The PDK used here is ASAP7 with modified .lib files: the timing, capacitance and power values were changed, while the .lef, .gds and wire RC files are unchanged. All results below are for the modified .lib, and differ from what the original PDK gives.

<file path="src/rtl/tmr_pkg.sv">
// Shared types and default sizing for the timeout arbiter.
package tmr_pkg;

  typedef enum logic [1:0] {
    ST_IDLE,
    ST_RUN,
    ST_DONE
  } state_t;

  localparam int DEF_PRESCALE = 100_000;
  localparam int DEF_DUR_W    = 8;

endpackage

</file>
<file path="src/rtl/tmr_arb_if.sv">
// Request/grant bundle between the requesters (master) and the shared timer arbiter (slave).
interface tmr_arb_if #(
  parameter int N_REQ = 4,
  parameter int DUR_W = tmr_pkg::DEF_DUR_W
);

  logic [N_REQ-1:0]       req;
  logic [N_REQ*DUR_W-1:0] dur;
  logic [N_REQ-1:0]       grant;
  logic [N_REQ-1:0]       done;
  logic                   busy;

  modport master (output req, dur, input grant, done, busy);
  modport slave  (input req, dur, output grant, done, busy);

endinterface

</file>
<file path="src/rtl/presc_cnt.sv">
// Time-unit prescaler: counts 0..PRESCALE-1 while enabled and pulses wrap on the last count.
module presc_cnt #(
  parameter int PRESCALE = tmr_pkg::DEF_PRESCALE
) (
  input  logic clk,
  input  logic rst_n,
  input  logic clr,
  input  logic en,
  output logic wrap
);

  localparam int CW = $clog2(PRESCALE);

  logic [CW-1:0] cnt;

  assign wrap = en && (cnt == CW'(PRESCALE - 1));

  // NOTE: state registers use non-blocking assignments so every flop samples pre-edge values.
  always_ff @(posedge clk or negedge rst_n) begin
    if (!rst_n) begin
      cnt <= '0;
    end else if (clr) begin
      cnt <= '0;
    end else if (en) begin
      cnt <= wrap ? '0 : cnt + CW'(1);
    end
  end

endmodule

</file>
<file path="src/rtl/tmr_arb.sv">
// Round-robin arbiter that lends one shared prescaled timer to N_REQ requesters in turn.
module tmr_arb
  import tmr_pkg::*;
#(
  parameter int N_REQ    = 4,
  parameter int PRESCALE = DEF_PRESCALE,
  parameter int DUR_W    = DEF_DUR_W
) (
  input  logic      clk,
  input  logic      rst_n,
  tmr_arb_if.slave  bus
);

  localparam int IW = $clog2(N_REQ);
  typedef logic [IW-1:0] id_t;

  state_t           state, state_nxt;
  id_t              own_id, own_id_nxt;
  id_t              last_id, last_id_nxt;
  id_t              win_id, cand;
  logic             win_vld;
  logic [DUR_W-1:0] win_dur;
  logic [N_REQ-1:0] grant_q, grant_nxt;
  logic [DUR_W-1:0] remain, remain_nxt;
  logic             wrap;
  int               idx;

  presc_cnt #(.PRESCALE(PRESCALE)) u_presc (
    .clk   (clk),
    .rst_n (rst_n),
    .clr   (state != ST_RUN),
    .en    (state == ST_RUN),
    .wrap  (wrap)
  );

  // Scan offsets from farthest to nearest so the nearest requester after last_id wins.
  always_comb begin
    win_vld = 1'b0;
    win_id  = '0;
    idx     = 0;
    cand    = '0;
    for (int k = N_REQ; k >= 1; k--) begin
      idx = int'(last_id) + k;
      if (idx >= N_REQ) idx = idx - N_REQ;
      cand = id_t'(idx);
      if (bus.req[cand]) begin
        win_vld = 1'b1;
        win_id  = cand;
      end
    end
  end

  assign win_dur = bus.dur[int'(win_id)*DUR_W +: DUR_W];

  // NOTE: every combinational output gets a default first, so no path can infer a latch.
  always_comb begin
    state_nxt   = state;
    own_id_nxt  = own_id;
    last_id_nxt = last_id;
    grant_nxt   = grant_q;
    remain_nxt  = remain;
    unique case (state)
      ST_IDLE: begin
        if (win_vld) begin
          own_id_nxt = win_id;
          grant_nxt  = N_REQ'(1) << win_id;
          remain_nxt = win_dur;
          state_nxt  = (win_dur == '0) ? ST_DONE : ST_RUN;
        end
      end
      ST_RUN: begin
        if (!bus.req[own_id]) begin
          // Abort wins over a coinciding final wrap.
          state_nxt   = ST_IDLE;
          grant_nxt   = '0;
          remain_nxt  = '0;
          last_id_nxt = own_id;
        end else if (wrap) begin
          if (remain <= DUR_W'(1)) begin
            state_nxt  = ST_DONE;
            remain_nxt = '0;
          end else begin
            remain_nxt = remain - DUR_W'(1);
          end
        end
      end
      ST_DONE: begin
        state_nxt   = ST_IDLE;
        grant_nxt   = '0;
        last_id_nxt = own_id;
      end
      default: begin
        state_nxt = ST_IDLE;
        grant_nxt = '0;
      end
    endcase
  end

  // NOTE: only control/status flops exist here, so all of them take the async reset.
  always_ff @(posedge clk or negedge rst_n) begin
    if (!rst_n) begin
      state   <= ST_IDLE;
      own_id  <= '0;
      last_id <= id_t'(N_REQ - 1);
      grant_q <= '0;
      remain  <= '0;
    end else begin
      state   <= state_nxt;
      own_id  <= own_id_nxt;
      last_id <= last_id_nxt;
      grant_q <= grant_nxt;
      remain  <= remain_nxt;
    end
  end

  assign bus.grant = grant_q;
  assign bus.done  = (state == ST_DONE) ? grant_q : '0;
  assign bus.busy  = |grant_q;

endmodule

</file>
<file path="src/flat_wrapper.sv">
// flat-port wrapper written by rule: the top's interface ports become plain ports
module tmr_arb_flat import tmr_pkg::*;
#(
  parameter int N_REQ    = 4,
  parameter int PRESCALE = DEF_PRESCALE,
  parameter int DUR_W    = DEF_DUR_W
)
  (clk, rst_n, bus_req, bus_dur, bus_grant, bus_done, bus_busy);
  tmr_arb_if #(.N_REQ(N_REQ), .DUR_W(DUR_W)) bus_i ();
  input  logic clk;
  input  logic rst_n;
  input wire logic [$bits(bus_i.req)-1:0] bus_req;
  input wire logic [$bits(bus_i.dur)-1:0] bus_dur;
  output wire logic [$bits(bus_i.grant)-1:0] bus_grant;
  output wire logic [$bits(bus_i.done)-1:0] bus_done;
  output wire logic [$bits(bus_i.busy)-1:0] bus_busy;
  assign bus_i.req = bus_req;
  assign bus_i.dur = bus_dur;
  assign bus_grant = bus_i.grant;
  assign bus_done = bus_i.done;
  assign bus_busy = bus_i.busy;
  tmr_arb #(.N_REQ(N_REQ), .PRESCALE(PRESCALE), .DUR_W(DUR_W)) u_core (.clk(clk), .rst_n(rst_n), .bus(bus_i));
endmodule
</file>
<file path="config.mk">
export PLATFORM = asap7
export DESIGN_NAME = tmr_arb_flat
export DESIGN_NICKNAME = d
export VERILOG_FILES = /design/src/rtl/tmr_pkg.sv /design/src/rtl/tmr_arb_if.sv /design/src/rtl/presc_cnt.sv /design/src/rtl/tmr_arb.sv /design/src/flat_wrapper.sv
export SDC_FILE = /design/constraint.sdc
export NUM_CORES = 1
export LEC_CHECK = 0
export BC_NLDM_LIB_FILES = /design/modified/asap7sc7p5t_AO_RVT_FF_nldm_211120.lib /design/modified/asap7sc7p5t_INVBUF_RVT_FF_nldm_220122.lib /design/modified/asap7sc7p5t_OA_RVT_FF_nldm_211120.lib /design/modified/asap7sc7p5t_SIMPLE_RVT_FF_nldm_211120.lib /design/modified/asap7sc7p5t_SEQ_RVT_FF_nldm_220123.lib
export BUFFER_PORTS_ARGS = -buffer_cell BUFx4_ASAP7_75t_R
export CORE_ASPECT_RATIO = 0.5
export CORE_MARGIN = 1
export CORE_UTILIZATION = 50
export CORNER = BC
export DETAILED_ROUTE_END_ITERATION = 12
export PLACE_DENSITY_LB_ADDON = 0.1
export SLEW_MARGIN = 20
export SYNTH_ARGS = -nofsm -noshare
export SYNTH_HDL_FRONTEND = slang
export SYNTH_SLANG_ARGS = --single-unit
</file>
<file path="constraint.sdc">
# times in ps, capacitances in fF
create_clock -name clk -period 530 [get_ports clk]
set_input_delay 53 -clock clk [delete_from_list [all_inputs] [get_ports clk]]
set_output_delay 53 -clock clk [all_outputs]
set_load 5 [all_outputs]
</file>
<file path="asap7_excerpts/config.mk">
# Excerpt of asap7/config.mk
# A value set with ?= is a default, which the design's own settings replace.
export DONT_USE_CELLS          = *x1p*_ASAP7* *xp*_ASAP7*
export DONT_USE_CELLS          += SDF* ICG*
export PLACE_DENSITY ?= 0.60
export MIN_ROUTING_LAYER       ?= M2
export MIN_CLK_ROUTING_LAYER   ?= M4
export MAX_ROUTING_LAYER       ?= M7
</file>
<file path="asap7_excerpts/tech.lef">
# Excerpt of asap7/lef/asap7_tech_1x_201209.lef
LAYER M1
  TYPE ROUTING ;
  DIRECTION VERTICAL ;
  PITCH 0.036 ;
  WIDTH 0.018 ;
END M1
LAYER M2
  TYPE ROUTING ;
  DIRECTION HORIZONTAL ;
  WIDTH 0.018 ;
  PITCH 0.045 0.036 ;
END M2
LAYER M3
  TYPE ROUTING ;
  DIRECTION VERTICAL ;
  PITCH 0.036 ;
  WIDTH 0.018 ;
END M3
LAYER M4
  TYPE ROUTING ;
  DIRECTION HORIZONTAL ;
  PITCH 0.048 ;
  WIDTH 0.024 ;
END M4
LAYER M5
  TYPE ROUTING ;
  DIRECTION VERTICAL ;
  PITCH 0.048 ;
  WIDTH 0.024 ;
END M5
LAYER M6
  TYPE ROUTING ;
  DIRECTION HORIZONTAL ;
  PITCH 0.064 ;
  WIDTH 0.032 ;
END M6
LAYER M7
  TYPE ROUTING ;
  DIRECTION VERTICAL ;
  PITCH 0.064 ;
  WIDTH 0.032 ;
  TYPE ROUTING ;
  DIRECTION VERTICAL ;
END M7
# Excerpt of asap7/lef/asap7sc7p5t_28_R_1x_220121a.lef
SITE asap7sc7p5t
  CLASS CORE ;
  SIZE 0.054 BY 0.270 ;
END asap7sc7p5t
</file>
<file path="asap7_excerpts/setRC.tcl">
# Excerpt of asap7/setRC.tcl
# kohm/um and fF/um, for estimates until the routed wires are extracted.
set_layer_rc -layer M2 -resistance 4.62311E-02 -capacitance 1.84542E-01
set_layer_rc -layer M3 -resistance 3.63251E-02 -capacitance 1.53955E-01
set_layer_rc -layer M4 -resistance 2.03083E-02 -capacitance 1.89434E-01
set_layer_rc -layer M5 -resistance 1.93005E-02 -capacitance 1.71593E-01
set_layer_rc -layer M6 -resistance 1.18619E-02 -capacitance 1.76146E-01
set_layer_rc -layer M7 -resistance 1.25311E-02 -capacitance 1.47030E-01
set_wire_rc -signal -resistance 3.23151E-02 -capacitance 1.73323E-01
set_wire_rc -clock -resistance 5.13971E-02 -capacitance 1.44549E-01
</file>
<file path="asap7_excerpts/modified/cells.lib">
/* modified .lib: these are not the original PDK's values */
/* Excerpt of the modified library that the flow read. It holds, for a selection of cell families,
   the type with the most total area after synthesis of run 1. Some cells of the worst setup path
   after layout of run 1 are included. Delay tables are given for some arcs of that path, cut to the
   rows and columns near its slews and loads. Further tables are examples, with their first few
   index points only. Units and nominal conditions, the same in each file, are given once. Other
   cells, attributes and tables are omitted. */
/* /design/modified/asap7sc7p5t_AO_RVT_FF_nldm_211120.lib (modified) */
library (asap7sc7p5t_AO_RVT_FF_nldm_211120) {
  delay_model : table_lookup;
  capacitive_load_unit (1,ff);
  leakage_power_unit : "1pW";
  time_unit : "1ps";
  voltage_unit : "1V";
  nom_voltage : 0.77;
  lu_table_template (delay_template_7x7_x1) {
    variable_1 : input_net_transition;
    variable_2 : total_output_net_capacitance;
  }
  cell (AO32x1_ASAP7_75t_R) {
    area : 0.11664;
    leakage_power () {
      value : 51.8716;
    }
    pin (Y) {
      direction : output;
      function : "(A1 * A2 * A3) + (B1 * B2)";
      timing () {
        related_pin : "A1";
        timing_sense : positive_unate;
        timing_type : combinational;
        cell_rise (delay_template_7x7_x1) {
          index_1 ("5, 10, 20");
          index_2 ("0.72, 1.44, 2.88");
          values ( \
            "15.3045, 17.747, 21.9076", \
            "16.5403, 18.9774, 23.1453", \
            "19.0248, 21.4577, 25.6321" \
          );
        }
      }
    }
    pin (A1) {
      direction : input;
      capacitance : 0.66156;
    }
    pin (A2) {
      direction : input;
      capacitance : 0.558987;
    }
    pin (A3) {
      direction : input;
      capacitance : 0.615763;
    }
    pin (B1) {
      direction : input;
      capacitance : 0.578232;
    }
    pin (B2) {
      direction : input;
      capacitance : 0.527276;
    }
  }
}
/* /design/modified/asap7sc7p5t_INVBUF_RVT_FF_nldm_220122.lib (modified) */
library (asap7sc7p5t_INVBUF_RVT_FF_nldm_211120) {
  lu_table_template (delay_template_7x7_x1) {
    variable_1 : input_net_transition;
    variable_2 : total_output_net_capacitance;
  }
  cell (BUFx2_ASAP7_75t_R) {
    area : 0.0729;
    leakage_power () {
      value : 81.7599;
    }
    pin (Y) {
      direction : output;
      function : "A";
      timing () {
        related_pin : "A";
        timing_sense : positive_unate;
        timing_type : combinational;
        cell_rise (delay_template_7x7_x1) {
          index_1 ("5, 10, 20");
          index_2 ("1.44, 2.88");
          values ( \
            "9.75308, 11.5108", \
            "10.925, 12.6782", \
            "13.0019, 14.7442" \
          );
        }
      }
    }
    pin (A) {
      direction : input;
      capacitance : 0.709762;
    }
  }
  cell (INVx1_ASAP7_75t_R) {
    area : 0.04374;
    leakage_power () {
      value : 39.4656;
    }
    pin (Y) {
      direction : output;
      function : "!A";
      timing () {
        related_pin : "A";
        timing_sense : negative_unate;
        timing_type : combinational;
        cell_rise (delay_template_7x7_x1) {
          index_1 ("5, 10");
          index_2 ("0.72, 1.44");
          values ( \
            "3.91253, 5.40021", \
            "5.02593, 6.66703" \
          );
        }
      }
    }
    pin (A) {
      direction : input;
      capacitance : 0.724739;
    }
  }
}
/* /design/modified/asap7sc7p5t_OA_RVT_FF_nldm_211120.lib (modified) */
library (asap7sc7p5t_OA_RVT_FF_nldm_211120) {
  lu_table_template (delay_template_7x7_x1) {
    variable_1 : input_net_transition;
    variable_2 : total_output_net_capacitance;
  }
  cell (OAI21x1_ASAP7_75t_R) {
    area : 0.11664;
    leakage_power () {
      value : 96.1533;
    }
    pin (Y) {
      direction : output;
      function : "(!A1 * !A2) + (!B)";
      timing () {
        related_pin : "A1";
        timing_sense : negative_unate;
        timing_type : combinational;
        cell_rise (delay_template_7x7_x1) {
          index_1 ("5, 10, 20");
          index_2 ("0.72, 1.44, 2.88");
          values ( \
            "4.6507, 5.81942, 8.08067", \
            "5.56901, 6.71939, 8.98756", \
            "7.10156, 8.52445, 10.9541" \
          );
        }
      }
    }
    pin (A1) {
      direction : input;
      capacitance : 1.21443;
    }
    pin (A2) {
      direction : input;
      capacitance : 1.05734;
    }
    pin (B) {
      direction : input;
      capacitance : 1.35131;
    }
  }
}
/* /design/modified/asap7sc7p5t_SIMPLE_RVT_FF_nldm_211120.lib (modified) */
library (asap7sc7p5t_SIMPLE_RVT_FF_nldm_250407) {
  lu_table_template (delay_template_7x7) {
    variable_1 : input_net_transition;
    variable_2 : total_output_net_capacitance;
  }
  power_lut_template (power_template_7x7) {
    variable_1 : input_transition_time;
    variable_2 : total_output_net_capacitance;
  }
  cell (AND2x2_ASAP7_75t_R) {
    area : 0.08748;
    cell_leakage_power : 78.595;
    leakage_power () {
      value : 78.595;
    }
    pin (Y) {
      direction : output;
      function : "(A * B)";
      internal_power () {
        related_pin : "B";
        rise_power (power_template_7x7) {
          index_1 ("5, 10, 20");
          index_2 ("1.44, 2.88");
          values ( \
            "0.317611, 0.328217", \
            "0.312808, 0.322079", \
            "0.306764, 0.312498" \
          );
        }
      }
    }
    pin (A) {
      direction : input;
      capacitance : 0.548561;
    }
    pin (B) {
      direction : input;
      capacitance : 0.559701;
    }
  }
  cell (AND2x4_ASAP7_75t_R) {
    area : 0.1458;
    pin (Y) {
      direction : output;
      function : "(A * B)";
      timing () {
        related_pin : "B";
        timing_sense : positive_unate;
        timing_type : combinational;
        cell_rise (delay_template_7x7) {
          index_1 ("10, 20");
          index_2 ("2.88, 5.76");
          values ( \
            "11.0095, 12.7789", \
            "12.84, 14.6198" \
          );
        }
      }
    }
    pin (A) {
      direction : input;
      capacitance : 1.09444;
    }
    pin (B) {
      direction : input;
      capacitance : 1.05468;
    }
  }
  cell (NAND2x1_ASAP7_75t_R) {
    area : 0.08748;
    cell_leakage_power : 50.3857;
    leakage_power () {
      value : 50.3857;
    }
    pin (Y) {
      direction : output;
      function : "(!A) + (!B)";
      timing () {
        related_pin : "A";
        timing_sense : negative_unate;
        timing_type : combinational;
        cell_rise (delay_template_7x7) {
          index_1 ("5, 10");
          index_2 ("0.72, 1.44");
          values ( \
            "6.35905, 8.0009", \
            "7.70306, 9.35472" \
          );
        }
      }
      internal_power () {
        related_pin : "B";
        rise_power (power_template_7x7) {
          index_1 ("5, 10");
          index_2 ("0.72, 1.44, 2.88");
          values ( \
            "0.168345, 0.184055, 0.19843", \
            "0.15354, 0.167171, 0.183025" \
          );
        }
      }
    }
    pin (A) {
      direction : input;
      capacitance : 1.13293;
    }
    pin (B) {
      direction : input;
      capacitance : 1.13458;
    }
  }
  cell (NOR2x1_ASAP7_75t_R) {
    area : 0.08748;
    cell_leakage_power : 34.4047;
    leakage_power () {
      value : 34.4047;
    }
    pin (Y) {
      direction : output;
      function : "(!A * !B)";
      timing () {
        related_pin : "A";
        timing_sense : negative_unate;
        timing_type : combinational;
        cell_rise (delay_template_7x7) {
          index_1 ("5, 10");
          index_2 ("0.72, 1.44");
          values ( \
            "3.36357, 4.30004", \
            "3.96774, 4.9341" \
          );
        }
      }
    }
    pin (A) {
      direction : input;
      capacitance : 1.59058;
    }
    pin (B) {
      direction : input;
      capacitance : 1.61212;
    }
  }
  cell (OR4x1_ASAP7_75t_R) {
    area : 0.10206;
    cell_leakage_power : 67.6072;
    leakage_power () {
      value : 67.6072;
    }
    pin (Y) {
      direction : output;
      function : "(A) + (B) + (C) + (D)";
      timing () {
        related_pin : "D";
        timing_sense : positive_unate;
        timing_type : combinational;
        cell_fall (delay_template_7x7) {
          index_1 ("20, 40, 80");
          index_2 ("1.44, 2.88, 5.76");
          values ( \
            "26.3694, 30.413, 37.2143", \
            "28.4659, 32.5678, 39.4271", \
            "31.4625, 35.6668, 42.6742" \
          );
        }
      }
    }
    pin (A) {
      direction : input;
      capacitance : 0.742331;
    }
    pin (B) {
      direction : input;
      capacitance : 0.693419;
    }
    pin (C) {
      direction : input;
      capacitance : 0.691937;
    }
    pin (D) {
      direction : input;
      capacitance : 0.712401;
    }
  }
  cell (OR5x1_ASAP7_75t_R) {
    area : 0.11664;
    pin (Y) {
      direction : output;
      function : "(A) + (B) + (C) + (D) + (E)";
      timing () {
        related_pin : "E";
        timing_sense : positive_unate;
        timing_type : combinational;
        cell_fall (delay_template_7x7) {
          index_1 ("10, 20, 40");
          index_2 ("2.88, 5.76, 11.52");
          values ( \
            "34.9793, 42.2846, 54.9545", \
            "36.226, 43.5204, 56.1909", \
            "38.2881, 45.6097, 58.2869" \
          );
        }
      }
    }
    pin (A) {
      direction : input;
      capacitance : 0.641094;
    }
    pin (B) {
      direction : input;
      capacitance : 0.5904;
    }
    pin (C) {
      direction : input;
      capacitance : 0.588136;
    }
    pin (D) {
      direction : input;
      capacitance : 0.588594;
    }
    pin (E) {
      direction : input;
      capacitance : 0.634663;
    }
  }
  cell (TIEHIx1_ASAP7_75t_R) {
    area : 0.04374;
    cell_leakage_power : 0.752416;
    leakage_power () {
      value : 0.752416;
    }
    pin (H) {
      direction : output;
      function : "1";
    }
  }
  cell (XNOR2x1_ASAP7_75t_R) {
    area : 0.17496;
    pin (Y) {
      direction : output;
      function : "(A * B) + (!A * !B)";
      timing () {
        related_pin : "B";
        timing_sense : non_unate;
        timing_type : combinational;
        cell_rise (delay_template_7x7) {
          index_1 ("5, 10, 20");
          index_2 ("0.72, 1.44");
          values ( \
            "5.54227, 6.97814", \
            "6.43614, 7.86324", \
            "7.7572, 9.42309" \
          );
        }
      }
    }
    pin (A) {
      direction : input;
      capacitance : 1.6476;
    }
    pin (B) {
      direction : input;
      capacitance : 1.66526;
    }
  }
  cell (XNOR2x2_ASAP7_75t_R) {
    area : 0.16038;
    cell_leakage_power : 148.19;
    leakage_power () {
      value : 148.19;
    }
    pin (Y) {
      direction : output;
      function : "(A * B) + (!A * !B)";
    }
    pin (A) {
      direction : input;
      capacitance : 1.0606;
    }
    pin (B) {
      direction : input;
      capacitance : 0.994053;
    }
  }
}
/* /design/modified/asap7sc7p5t_SEQ_RVT_FF_nldm_220123.lib (modified) */
library (asap7sc7p5t_SEQ_RVT_FF_nldm_220123) {
  lu_table_template (delay_template_7x7) {
    variable_1 : input_net_transition;
    variable_2 : total_output_net_capacitance;
  }
  power_lut_template (passive_power_template_7x1) {
    variable_1 : input_transition_time;
  }
  cell (DFFASRHQNx1_ASAP7_75t_R) {
    area : 0.37908;
    leakage_power () {
      value : 123.936;
    }
    pin (QN) {
      direction : output;
      function : "IQN";
      timing () {
        related_pin : "CLK";
        timing_sense : non_unate;
        timing_type : rising_edge;
        cell_fall (delay_template_7x7) {
          index_1 ("10, 20");
          index_2 ("2.88, 5.76, 11.52");
          values ( \
            "37.6697, 45.1814, 57.2989", \
            "39.8573, 47.3694, 59.4848" \
          );
        }
      }
    }
    pin (CLK) {
      direction : input;
      capacitance : 0.684287;
      internal_power () {
        when : "(!D * !RESETN * !SETN * !QN)";
        rise_power (passive_power_template_7x1) {
          index_1 ("5, 10, 20");
          values ( \
            "0.311085, 0.306584, 0.302224" \
          );
        }
      }
    }
    pin (D) {
      direction : input;
      capacitance : 0.847863;
    }
    pin (RESETN) {
      direction : input;
      capacitance : 1.09196;
    }
    pin (SETN) {
      direction : input;
      capacitance : 1.58367;
    }
    ff (IQN,IQNN) {
      clear : "!SETN";
      clocked_on : "CLK";
      next_state : "!D";
      preset : "!RESETN";
    }
  }
}
</file>
Results with the modified .lib:
# [The excerpt's cells in the synthesized netlist of run 1]
[synth_cell_usage] cell_type="DFFASRHQNx1" n=35 area_um2=13.268
[synth_cell_usage] cell_type="AND2x2" n=34 area_um2=2.974
[synth_cell_usage] cell_type="NAND2x1" n=19 area_um2=1.662
[synth_cell_usage] cell_type="AO32x1" n=13 area_um2=1.516
[synth_cell_usage] cell_type="OAI21x1" n=9 area_um2=1.050
[synth_cell_usage] cell_type="INVx1" n=22 area_um2=0.962
[synth_cell_usage] cell_type="OR4x1" n=9 area_um2=0.919
[synth_cell_usage] cell_type="BUFx2" n=8 area_um2=0.583
[synth_cell_usage] cell_type="NOR2x1" n=6 area_um2=0.525
[synth_cell_usage] cell_type="OR5x1" n=3 area_um2=0.350
[synth_cell_usage] cell_type="XNOR2x2" n=2 area_um2=0.321
[synth_cell_usage] cell_type="XNOR2x1" n=1 area_um2=0.175
[synth_cell_usage] cell_type="AND2x4" n=1 area_um2=0.146
[synth_cell_usage] cell_type="TIEHIx1" n=1 area_um2=0.044
[synth_cell_usage] cell_type="other types (17)" n=86 area_um2=9.258
[synth_cell_usage] cell_type="all cells" n=249 area_um2=33.753

# [Slew, load and delay along the final worst setup path of run 1]
# With extracted wires. A load is pins plus wire; the timer also models wire resistance, so a delay can differ from the table's value at that load.
[layout_launch] kind="reg-to-reg" launch_clock_arrival_ps=32.7
[layout_path_arcs] cell_type="DFFASRHQNx1" pins="CLK -> QN" edges="rise -> fall" wire_delay_in_ps=0.0 input_transition_ps=15.5 fanout=5 load_fF=4.61 arc_delay_ps=43.3 t_out_ps=76.0
[layout_path_arcs] cell_type="OR5x1" pins="E -> Y" edges="fall -> fall" wire_delay_in_ps=0.2 input_transition_ps=29.0 fanout=6 load_fF=5.01 arc_delay_ps=42.3 t_out_ps=118.5
[layout_path_arcs] cell_type="OR5x1" pins="E -> Y" edges="fall -> fall" wire_delay_in_ps=0.6 input_transition_ps=30.1 fanout=5 load_fF=4.86 arc_delay_ps=42.1 t_out_ps=161.2
[layout_path_arcs] cell_type="OR4x1" pins="D -> Y" edges="fall -> fall" wire_delay_in_ps=0.4 input_transition_ps=29.4 fanout=4 load_fF=3.47 arc_delay_ps=32.7 t_out_ps=194.3
[layout_path_arcs] cell_type="OR3x1" pins="C -> Y" edges="fall -> fall" wire_delay_in_ps=0.3 input_transition_ps=21.3 fanout=4 load_fF=3.44 arc_delay_ps=26.3 t_out_ps=220.9
[layout_path_arcs] cell_type="OR3x1" pins="C -> Y" edges="fall -> fall" wire_delay_in_ps=0.4 input_transition_ps=19.5 fanout=2 load_fF=2.45 arc_delay_ps=23.8 t_out_ps=245.1
[layout_path_arcs] cell_type="XNOR2x1" pins="B -> Y" edges="fall -> rise" wire_delay_in_ps=0.2 input_transition_ps=15.2 fanout=1 load_fF=1.17 arc_delay_ps=8.1 t_out_ps=253.3
[layout_path_arcs] cell_type="AND2x4" pins="B -> Y" edges="rise -> rise" wire_delay_in_ps=0.1 input_transition_ps=10.5 fanout=1 load_fF=0.92 arc_delay_ps=9.9 t_out_ps=263.3
[layout_capture] arrival_time_ps=263.4 required_time_ps=553.7 setup_slack_ps=290.4

Results with the modified .lib:
==> results.cfg, run 1 <==
[outcome]
status = completed

[clock_network]
clock_sinks = 35
tritoncts = built
root_buffer = BUFx4
cts_made_buffers = 5
cts_resized = 0
hold_buffers = 0
h-tree-depth = 2
clk_latency_ps = 34
clkTransAtPathRegs_ps = 16
clockBufferDepth = 2
cts_setup_buffers = 0

[power]
seq_power_share = 0.291
p_switching_uw = 285
intPower_uw = 230
pwr-share-clk = 0.122
powerDensity_nw_per_um2 = 12400
ir_drop_mv = 4.37
sw_frac_of_total = 0.554
p_leak_uw = 0.0179
p_comb_frac = 0.587

[floorplan]
core-area_sq_um = 65.5
io_pins = 47
start_util = 0.515
dieArea_sq_um = 106
die-width_um = 13.6
die_y_um = 7.81
row_count = 21

[finish]
fin_nets = 366
antenna_cells = 0
multiInputGateArea_sq_um = 18.9
area_delta_synth_final_pct = 22.5
seqCellArea_sq_um = 13.3
n_fill_cell = 360
mostFrequentLayoutCells = BUFx4 (51), DFFASRHQNx1 (35), TIEHIx1 (35)
layout_commonest_cell = BUFx4
postLayoutCellArea_sq_um = 41.4
layout-drive-gt1-share = 0.337

[drt]
num_vias = 2782
drt-initial-drc-count = 52
viasPerCell = 7.50
drc_errors = 0
wl_per_cell_um = 2.01
wl_um = 745
ant_nets = 0
drt-pass1-iter-count = 4

[yosys]
ys.flop_type = DFFASRHQNx1
synth_area_sq_um = 33.8
avgSynthCellArea_sq_um = 0.136
yosysWarnings = 1
yosysSeqAreaShare = 0.393
synth_cell_types = 31
async_reset_ff_frac = 1.00
synth_cells = 249
synth.ff_latch_count = 35

[sta]
period_needed_ps = 240
rsz0062_at_grt = no
setup_ws_ps = 290
hold_viol = 0
tightest_slew_ps = 118
slew_headroom = 0.633
fmax_mhz = 4170
setup_viol = 0
fin_skew_ps = 2.76
period_share = 0.452
slew_violations = 0
tns_ps = 0

[min_path]
hold_class = in -> async

[worst_setup_path]
setup.worst_path.start_class = flip-flop
crit_fanout = 6
criticalPathCategory = reg -> reg
cp.required_ps = 554
endpoint_kind = flip-flop
crit_arrival_ps = 263

[global_routing]
grt-ovfl-total = 0
grt_max_degree = 36
grt_usage = 0.0903
grt_pass1_wl_um = 1220
grt_pass1_vias = 2610

[placed_design]
dpl.hpwl_um = 576
dp_slack_ps = 286
place.port_buffers = 46
gp_congestion = 0.575
placed_area_sq_um = 40.6

[flow_run]
cap_violations = 0
-- layer usage --
metal,global-route usage,vias up,share of wire,routed length (um)
M5,0.0230,0,0.035,26
M6,0,0,0,0
M7,0,-,0,0
M1,-,1033,-,-
M4,0.0349,34,0.12,86
M3,0.170,214,0.46,343
M2,0.217,1501,0.39,289
-- state kept, by name (all words and copies together) (netlist names) --
register / cells
u_core.own_id: 2
u_core.state: 2
u_core.remain: 8
u_core.bus.grant: 4
u_core.u_presc.cnt: 17
u_core.last_id: 2
-- cells in the mapped netlist (all sizes together) (2+ instances only) --
cell type	instances	area share
AND2	35	0.092
AND3	24	0.062
AND4	5	0.015
AND5	2	0.0069
AO21	6	0.016
AO221	9	0.039
AO32	13	0.045
AO33	2	0.0086
AOI21	4	0.014
AOI22	4	0.017
BUF	8	0.017
DFFASRHQN	35	0.39
INV	22	0.029
NAND2	19	0.049
NOR2	6	0.016
OA21	8	0.024
OA211	2	0.0069
OAI21	9	0.031
OR2	6	0.016
OR3	8	0.021
OR4	9	0.027
OR5	3	0.010
XNOR2	3	0.015
XOR2	2	0.0095
-- power by group through the flow --
stage	Clock, uW	Sequential [uW]	Combinational [uW]
after floorplan	0	140	265
after global placement	0	150	298
after detailed placement	0	151	301
after CTS	63.1	149	302
after global routing	66.2	152	317
final	62.8	150	302
-- worst max-delay path, cell delays in order, from the launching register on --
cell         delay [ps]
DFFASRHQNx1          43
OR5x1                42
OR5x1                42
OR4x1                33
OR3x1                26
OR3x1                24
XNOR2x1               8
AND2x4               10
-- per-stage QoR --
| step | hold WS, ps | total power, uW | utilization | std cells |
|---|---|---|---|---|
| after floorplan | 32.9 | 405 | - | 283 |
| after global placement | 36.1 | 449 | 0.619 | 363 |
| after detailed placement | 36.7 | 452 | 0.619 | 363 |
| after CTS | 31.6 | 514 | 0.631 | 371 |
| after global routing | 25.6 | 535 | 0.631 | 371 |
| final | 25.2 | 515 | 0.631 | 371 |
-- final timing paths --
check / startpoint / to / slack (ps) / depth (start not counted)
min in group clk: u_core.u_presc.cnt[2] / u_core.u_presc.cnt[2] / 37 / 2
setup / recovery: u_core.u_presc.cnt[0] / u_core.u_presc.cnt[16] / 290 / 7
hold / removal: rst_n / u_core.u_presc.cnt[9] / 25 / 1
setup reg to reg: u_core.u_presc.cnt[0] / u_core.u_presc.cnt[16] / 290 / 7
hold reg to reg: u_core.u_presc.cnt[2] / u_core.u_presc.cnt[2] / 37 / 2
max in group asynchronous: rst_n / u_core.last_id[0] / 461 / 1
-- cell families after synthesis --
| logic type | count (synthesis) | share of synthesized area |
|---|---|---|
| other | 1 | 0.00130 |
| XOR/XNOR | 5 | 0.0242 |
| AND/OR/NAND/NOR | 118 | 0.320 |
| buffers and inverters | 30 | 0.0458 |
| flip-flops | 35 | 0.393 |
| AO/OA/AOI/OAI | 60 | 0.216 |
-- final cells by class --
cell class / instances / area share
Clock buffer: 5 / 0.0123
Clock inverter: 3 / 0.00670
Inverter: 22 / 0.0233
Multi-Input combinational cell: 183 / 0.457
Sequential cell: 35 / 0.321
Tap cell: 42 / 0.0296
Tie cell: 35 / 0.0370
Timing Repair Buffer: 46 / 0.114
(Power assumes the default switching activity.)
==> inputs of run 2 (changes only) <==
==> constraint.sdc (replaced) <==
# times in ps, capacitances in fF
create_clock -name clk -period 210 [get_ports clk]
set_input_delay 21 -clock clk [delete_from_list [all_inputs] [get_ports clk]]
set_output_delay 21 -clock clk [all_outputs]
set_load 5 [all_outputs]
Results with the modified .lib:
==> run 2 against run 1 <==
Worst hold slack worse by 20 ps. Cell count up 3.5%. Flip-flop and latch count unchanged. Critical path depth unchanged. Design area up 2.9%. Utilization up 1.8 points. Die area unchanged. Largest cell class unchanged. Largest power group unchanged. Highest routed layer unchanged.
==> results.cfg, run 2 (same netlist as run 1, synthesis figures left out) <==
[outcome]
status = completed

[floorplan]
die-width_um = 13.6
die_y_um = 7.81
row_count = 21
core-area_sq_um = 65.5
io_pins = 47
dieArea_sq_um = 106
start_util = 0.515

[sta]
slew_headroom = 0.763
fin_skew_ps = 3.04
slew_violations = 0
fmax_mhz = 4990
hold_viol = 0
period_share = 0.953
setup_viol = 0
hold_ws_ps = 5.31
period_needed_ps = 200
tightest_slew_ps = 75.9
rsz0062_at_grt = no

[flow_run]
cap_violations = 0

[worst_setup_path]
crit_arrival_ps = 224
cp.required_ps = 233
crit_fanout = 4
path_delay_family = simple AND/OR/NAND/NOR gates
startpoint = u_core.u_presc.cnt[2]
endpoint_kind = flip-flop
path_cells = OR5x1 -> OR5x1 -> OR4x1 -> OR3x1 -> OR3x1 -> XNOR2x1 -> AND2x4
cp_slowest_cell = DFFASRHQNx1
setup.worst_path.start_class = flip-flop
reg2reg_from = u_core.u_presc.cnt[2]
crit_buf_inv = 0
criticalPathCategory = reg -> reg
worst_path_largest_cell_delay_ps = 39

[placed_design]
gp_congestion = 0.577
dpl.hpwl_um = 569
placed_area_sq_um = 41.7
place.port_buffers = 46

[drt]
viasPerCell = 7.21
wl_m2_um = 274
wl_um = 709
wl_m3_um = 319
wl_per_cell_um = 1.85
drt-pass1-iter-count = 4
drc_errors = 0
drt-initial-drc-count = 101
dr_wl_m4_um = 91
num_vias = 2769
ant_nets = 0

[clock_network]
clockBufferDepth = 2
h-tree-depth = 2
root_buffer = BUFx4
cts_made_buffers = 5
clk_latency_ps = 34
clock_sinks = 35
clkTransAtPathRegs_ps = 17
tritoncts = built
cts_setup_buffers = 0

[global_routing]
grt_max_degree = 36
grt_usage = 0.0872
grt-ovfl-total = 0
grt_pass1_wl_um = 1180
grt_pass1_vias = 2632

[min_path]
hold_class = in -> async

[finish]
largest_reg_flops = 17
largest_register = u_core.u_presc.cnt
antenna_cells = 0
postLayoutCoreUtil = 0.649
layout_commonest_cell = BUFx4
area_delta_synth_final_pct = 26.0
layout-drive-gt1-share = 0.363
postLayoutCellArea_sq_um = 42.5
fin_nets = 379
mostFrequentLayoutCells = BUFx4 (51), DFFASRHQNx1 (35), TIEHIx1 (35)

[power]
ir_drop_mv = 8.26
p_leak_uw = 0.0191
powerDensity_nw_per_um2 = 31000
run 2: changes by cell type in the layout (fill, tap and decap cells not counted):
cell and delta:
BUFx3 +11, BUFx6f +1, INVx5 +2, BUFx2 +1, INVx4 -1, INVx6 -1
run 2: worst paths after layout:
kind                                          end  slack, ps  depth (start not counted)
max                        u_core.u_presc.cnt[16]         10                          7
min                        u_core.u_presc.cnt[12]          5                          2
min reg2reg                 u_core.u_presc.cnt[2]         37                          2
max in group asynchronous       u_core.last_id[0]        166                          2
min in group clk                 u_core.remain[7]         28                          3
max reg2reg                u_core.u_presc.cnt[16]         10                          7
run 2: what timing repair did:
| action | 4_1_cts | 5_1_grt |
|---|---|---|
| gates resized for setup | 0 | 0 |
| hold buffers | 1 | 0 |
| endpoints found under the hold margin | 9 | 0 |
run 2: per-layer routing:
metal  track usage  share of wire
M7               0              0
M6               0              0
M5          0.0192          0.032
M4          0.0364           0.13
M3           0.163           0.45
M2           0.211           0.39
run 2: where the power goes:
| group | internal (uW) | switching, uW |
|---|---|---|
| clock network | 35.8 | 118 |
| registers | 279 | 74.3 |
| logic | 283 | 529 |
run 2: layout make-up:
type                    count  area (sq um)
repair buffers             59          5.88
clock buffers               5         0.510
tie cells                  35          1.53
inverters                  22         0.962
well taps                  42          1.22
flip-flops and latches     35          13.3
multi-input cells         183          18.9
clock inverters             3         0.277
fillers                   350          23.0
run 2: metrics by stage:
stage               std cells  total power, uW  setup WS [ps]  TNS (ps)
floorplan                 283             1020          -10.9     -18.1
global placement          375             1160           14.2         0
detailed placement        375             1170           12.4         0
CTS                       384             1320           10.6         0
global route              384             1370           5.80         0
finish                    384             1320           9.78         0
==> inputs of run 3 (changes only) <==
--- a/config.mk
+++ b/config.mk
@@ -6,7 +6,7 @@
 export NUM_CORES = 1
 export LEC_CHECK = 0
 export BC_NLDM_LIB_FILES = /design/modified/asap7sc7p5t_AO_RVT_FF_nldm_211120.lib /design/modified/asap7sc7p5t_INVBUF_RVT_FF_nldm_220122.lib /design/modified/asap7sc7p5t_OA_RVT_FF_nldm_211120.lib /design/modified/asap7sc7p5t_SIMPLE_RVT_FF_nldm_211120.lib /design/modified/asap7sc7p5t_SEQ_RVT_FF_nldm_220123.lib
-export BUFFER_PORTS_ARGS = -buffer_cell BUFx4_ASAP7_75t_R
+export BUFFER_PORTS_ARGS = -buffer_cell BUFx2_ASAP7_75t_R
 export CORE_ASPECT_RATIO = 0.5
 export CORE_MARGIN = 1
 export CORE_UTILIZATION = 50
Results with the modified .lib:
==> run 3 against run 2 <==
Cell count rose by 0.26%. Design area fell by 3.1%. Via count rose by 2.0%. Count of clock-buffer cells in the layout did not move. Setup slack got worse by 1.5 ps. Critical endpoint unchanged.
==> results.cfg, run 3 (same netlist as run 1, synthesis figures left out) <==
[outcome]
status = completed

[drt]
viasPerCell = 7.34
wl_m2_um = 298
drc_errors = 0
wl_m3_um = 324
ant_nets = 0
drt-pass1-iter-count = 4
dr_wl_m4_um = 95
wl_per_cell_um = 1.93
drt-initial-drc-count = 50
wl_um = 742
num_vias = 2824

[clock_network]
cts_made_buffers = 5
cts_setup_buffers = 0
root_buffer = BUFx4
h-tree-depth = 2
clk_latency_ps = 34
cts_resized = 0
clkTransAtPathRegs_ps = 17
clockBufferDepth = 2
tritoncts = built
clock_sinks = 35

[worst_setup_path]
crit_fanout = 4
r2r_end = u_core.u_presc.cnt[16]
rr_worst_depth = 7
r2r_setup_slack_ps = 8
reg2reg_from = u_core.u_presc.cnt[2]
setup.worst_path.start_class = flip-flop
crit_arrival_ps = 225
endpoint_kind = flip-flop
criticalPathCategory = reg -> reg
cp.required_ps = 233

[sta]
tightest_slew_ps = 83.0
fmax_mhz = 4960
period_share = 0.961
slew_violations = 0
rsz0062_at_grt = no
setup_viol = 0
fin_skew_ps = 2.80
hold_viol = 0
slew_headroom = 0.741
setup_ws_ps = 8.27
period_needed_ps = 202

[floorplan]
die_y_um = 7.81
row_count = 21
start_util = 0.515
io_pins = 47
core-area_sq_um = 65.5
dieArea_sq_um = 106
die-width_um = 13.6

[finish]
layout_commonest_cell = BUFx2
mostFrequentLayoutCells = BUFx2 (47), DFFASRHQNx1 (35), TIEHIx1 (35)
postLayoutCoreUtil = 0.629
antenna_cells = 0
n_fill_cell = 346
largest_register = u_core.u_presc.cnt
fin_nets = 380
layout-drive-gt1-share = 0.364
largest_reg_flops = 17
area_delta_synth_final_pct = 22.2

[min_path]
hold_class = in -> async

[power]
powerDensity_nw_per_um2 = 31900
seq_power_share = 0.271
p_comb_frac = 0.611
p_leak_uw = 0.0177
p_switching_uw = 731
pwr-share-clk = 0.119
intPower_uw = 584
ir_drop_mv = 8.45
sw_frac_of_total = 0.556

[global_routing]
grt_pass1_wl_um = 1210
grt_pass1_vias = 2564
grt_usage = 0.0894
grt_max_degree = 23
grt-ovfl-total = 0

[placed_design]
place.port_buffers = 46
dp_slack_ps = 11.5
dpl.hpwl_um = 589
gp_congestion = 0.547

[flow_run]
cap_violations = 0
-- run 3: timing repair --
| action | CTS | global route |
|---|---|---|
| hold buffers | 1 | 0 |
| endpoints found under the setup margin | 0 | 0 |
| endpoints found under the hold margin | 2 | 0 |
-- run 3: through the flow --
stage / cell area [sq um] / TNS, ps / power, uW / hold WS, ps / std cells
2_1_floorplan: 35.2 / -18.1 / 1020 / 0.882 / 283
3_3_place_gp: 40.4 / 0 / 1150 / 34.5 / 376
3_5_place_dp: 40.4 / 0 / 1150 / 34.6 / 376
4_1_cts: 41.2 / 0 / 1310 / 6.88 / 385
5_1_grt: 41.2 / 0 / 1360 / 6.50 / 385
6_report: 41.2 / 0 / 1320 / 4.82 / 385
-- run 3: routing by layer --
metal	track usage	share of wire	vias to the layer above
M1	-	-	1061
M2	0.224	0.40	1516
M3	0.156	0.44	215
M4	0.0406	0.13	32
M5	0.0213	0.032	0
M6	0	0	0
M7	0	0	-
-- run 3: cell type report --
class                   count  area (sq um)  share of cell area
inverters                  22         0.962              0.0233
clock inverters             3         0.277             0.00672
well taps                  42          1.22              0.0297
multi-input cells         183          18.9               0.458
flip-flops and latches     35          13.3               0.322
tie cells                  35          1.53              0.0371
repair buffers             60          4.56               0.111
clock buffers               5         0.510              0.0124
-- run 3: worst max-delay path by stage --
stage	to	start	slack [ps]
6_report	u_core.u_presc.cnt[16]	u_core.u_presc.cnt[2]	8
4_1_cts	u_core.u_presc.cnt[16]	u_core.u_presc.cnt[2]	9
3_5_place_dp	u_core.u_presc.cnt[16]	u_core.u_presc.cnt[2]	11
3_3_place_gp	u_core.u_presc.cnt[16]	u_core.u_presc.cnt[2]	12
5_1_grt	u_core.u_presc.cnt[16]	u_core.u_presc.cnt[2]	2
2_1_floorplan	u_core.u_presc.cnt[16]	u_core.u_presc.cnt[1]	-11
-- run 3: power by group through the flow --
| stage | Combinational, uW | Clock (uW) | Sequential, uW |
|---|---|---|---|
| after floorplan | 668 | 0 | 354 |
| after global placement | 791 | 0 | 358 |
| after detailed placement | 795 | 0 | 359 |
| after CTS | 798 | 158 | 355 |
| after global routing | 837 | 166 | 362 |
| final | 803 | 156 | 356 |
-- run 3: worst max-delay path, cell delays in order (launching register included) --
cell	delay (ps)
DFFASRHQNx1	39
OR5x1	32
OR5x1	27
OR4x1	26
OR3x1	25
OR3x1	24
XNOR2x1	8
AND2x4	10
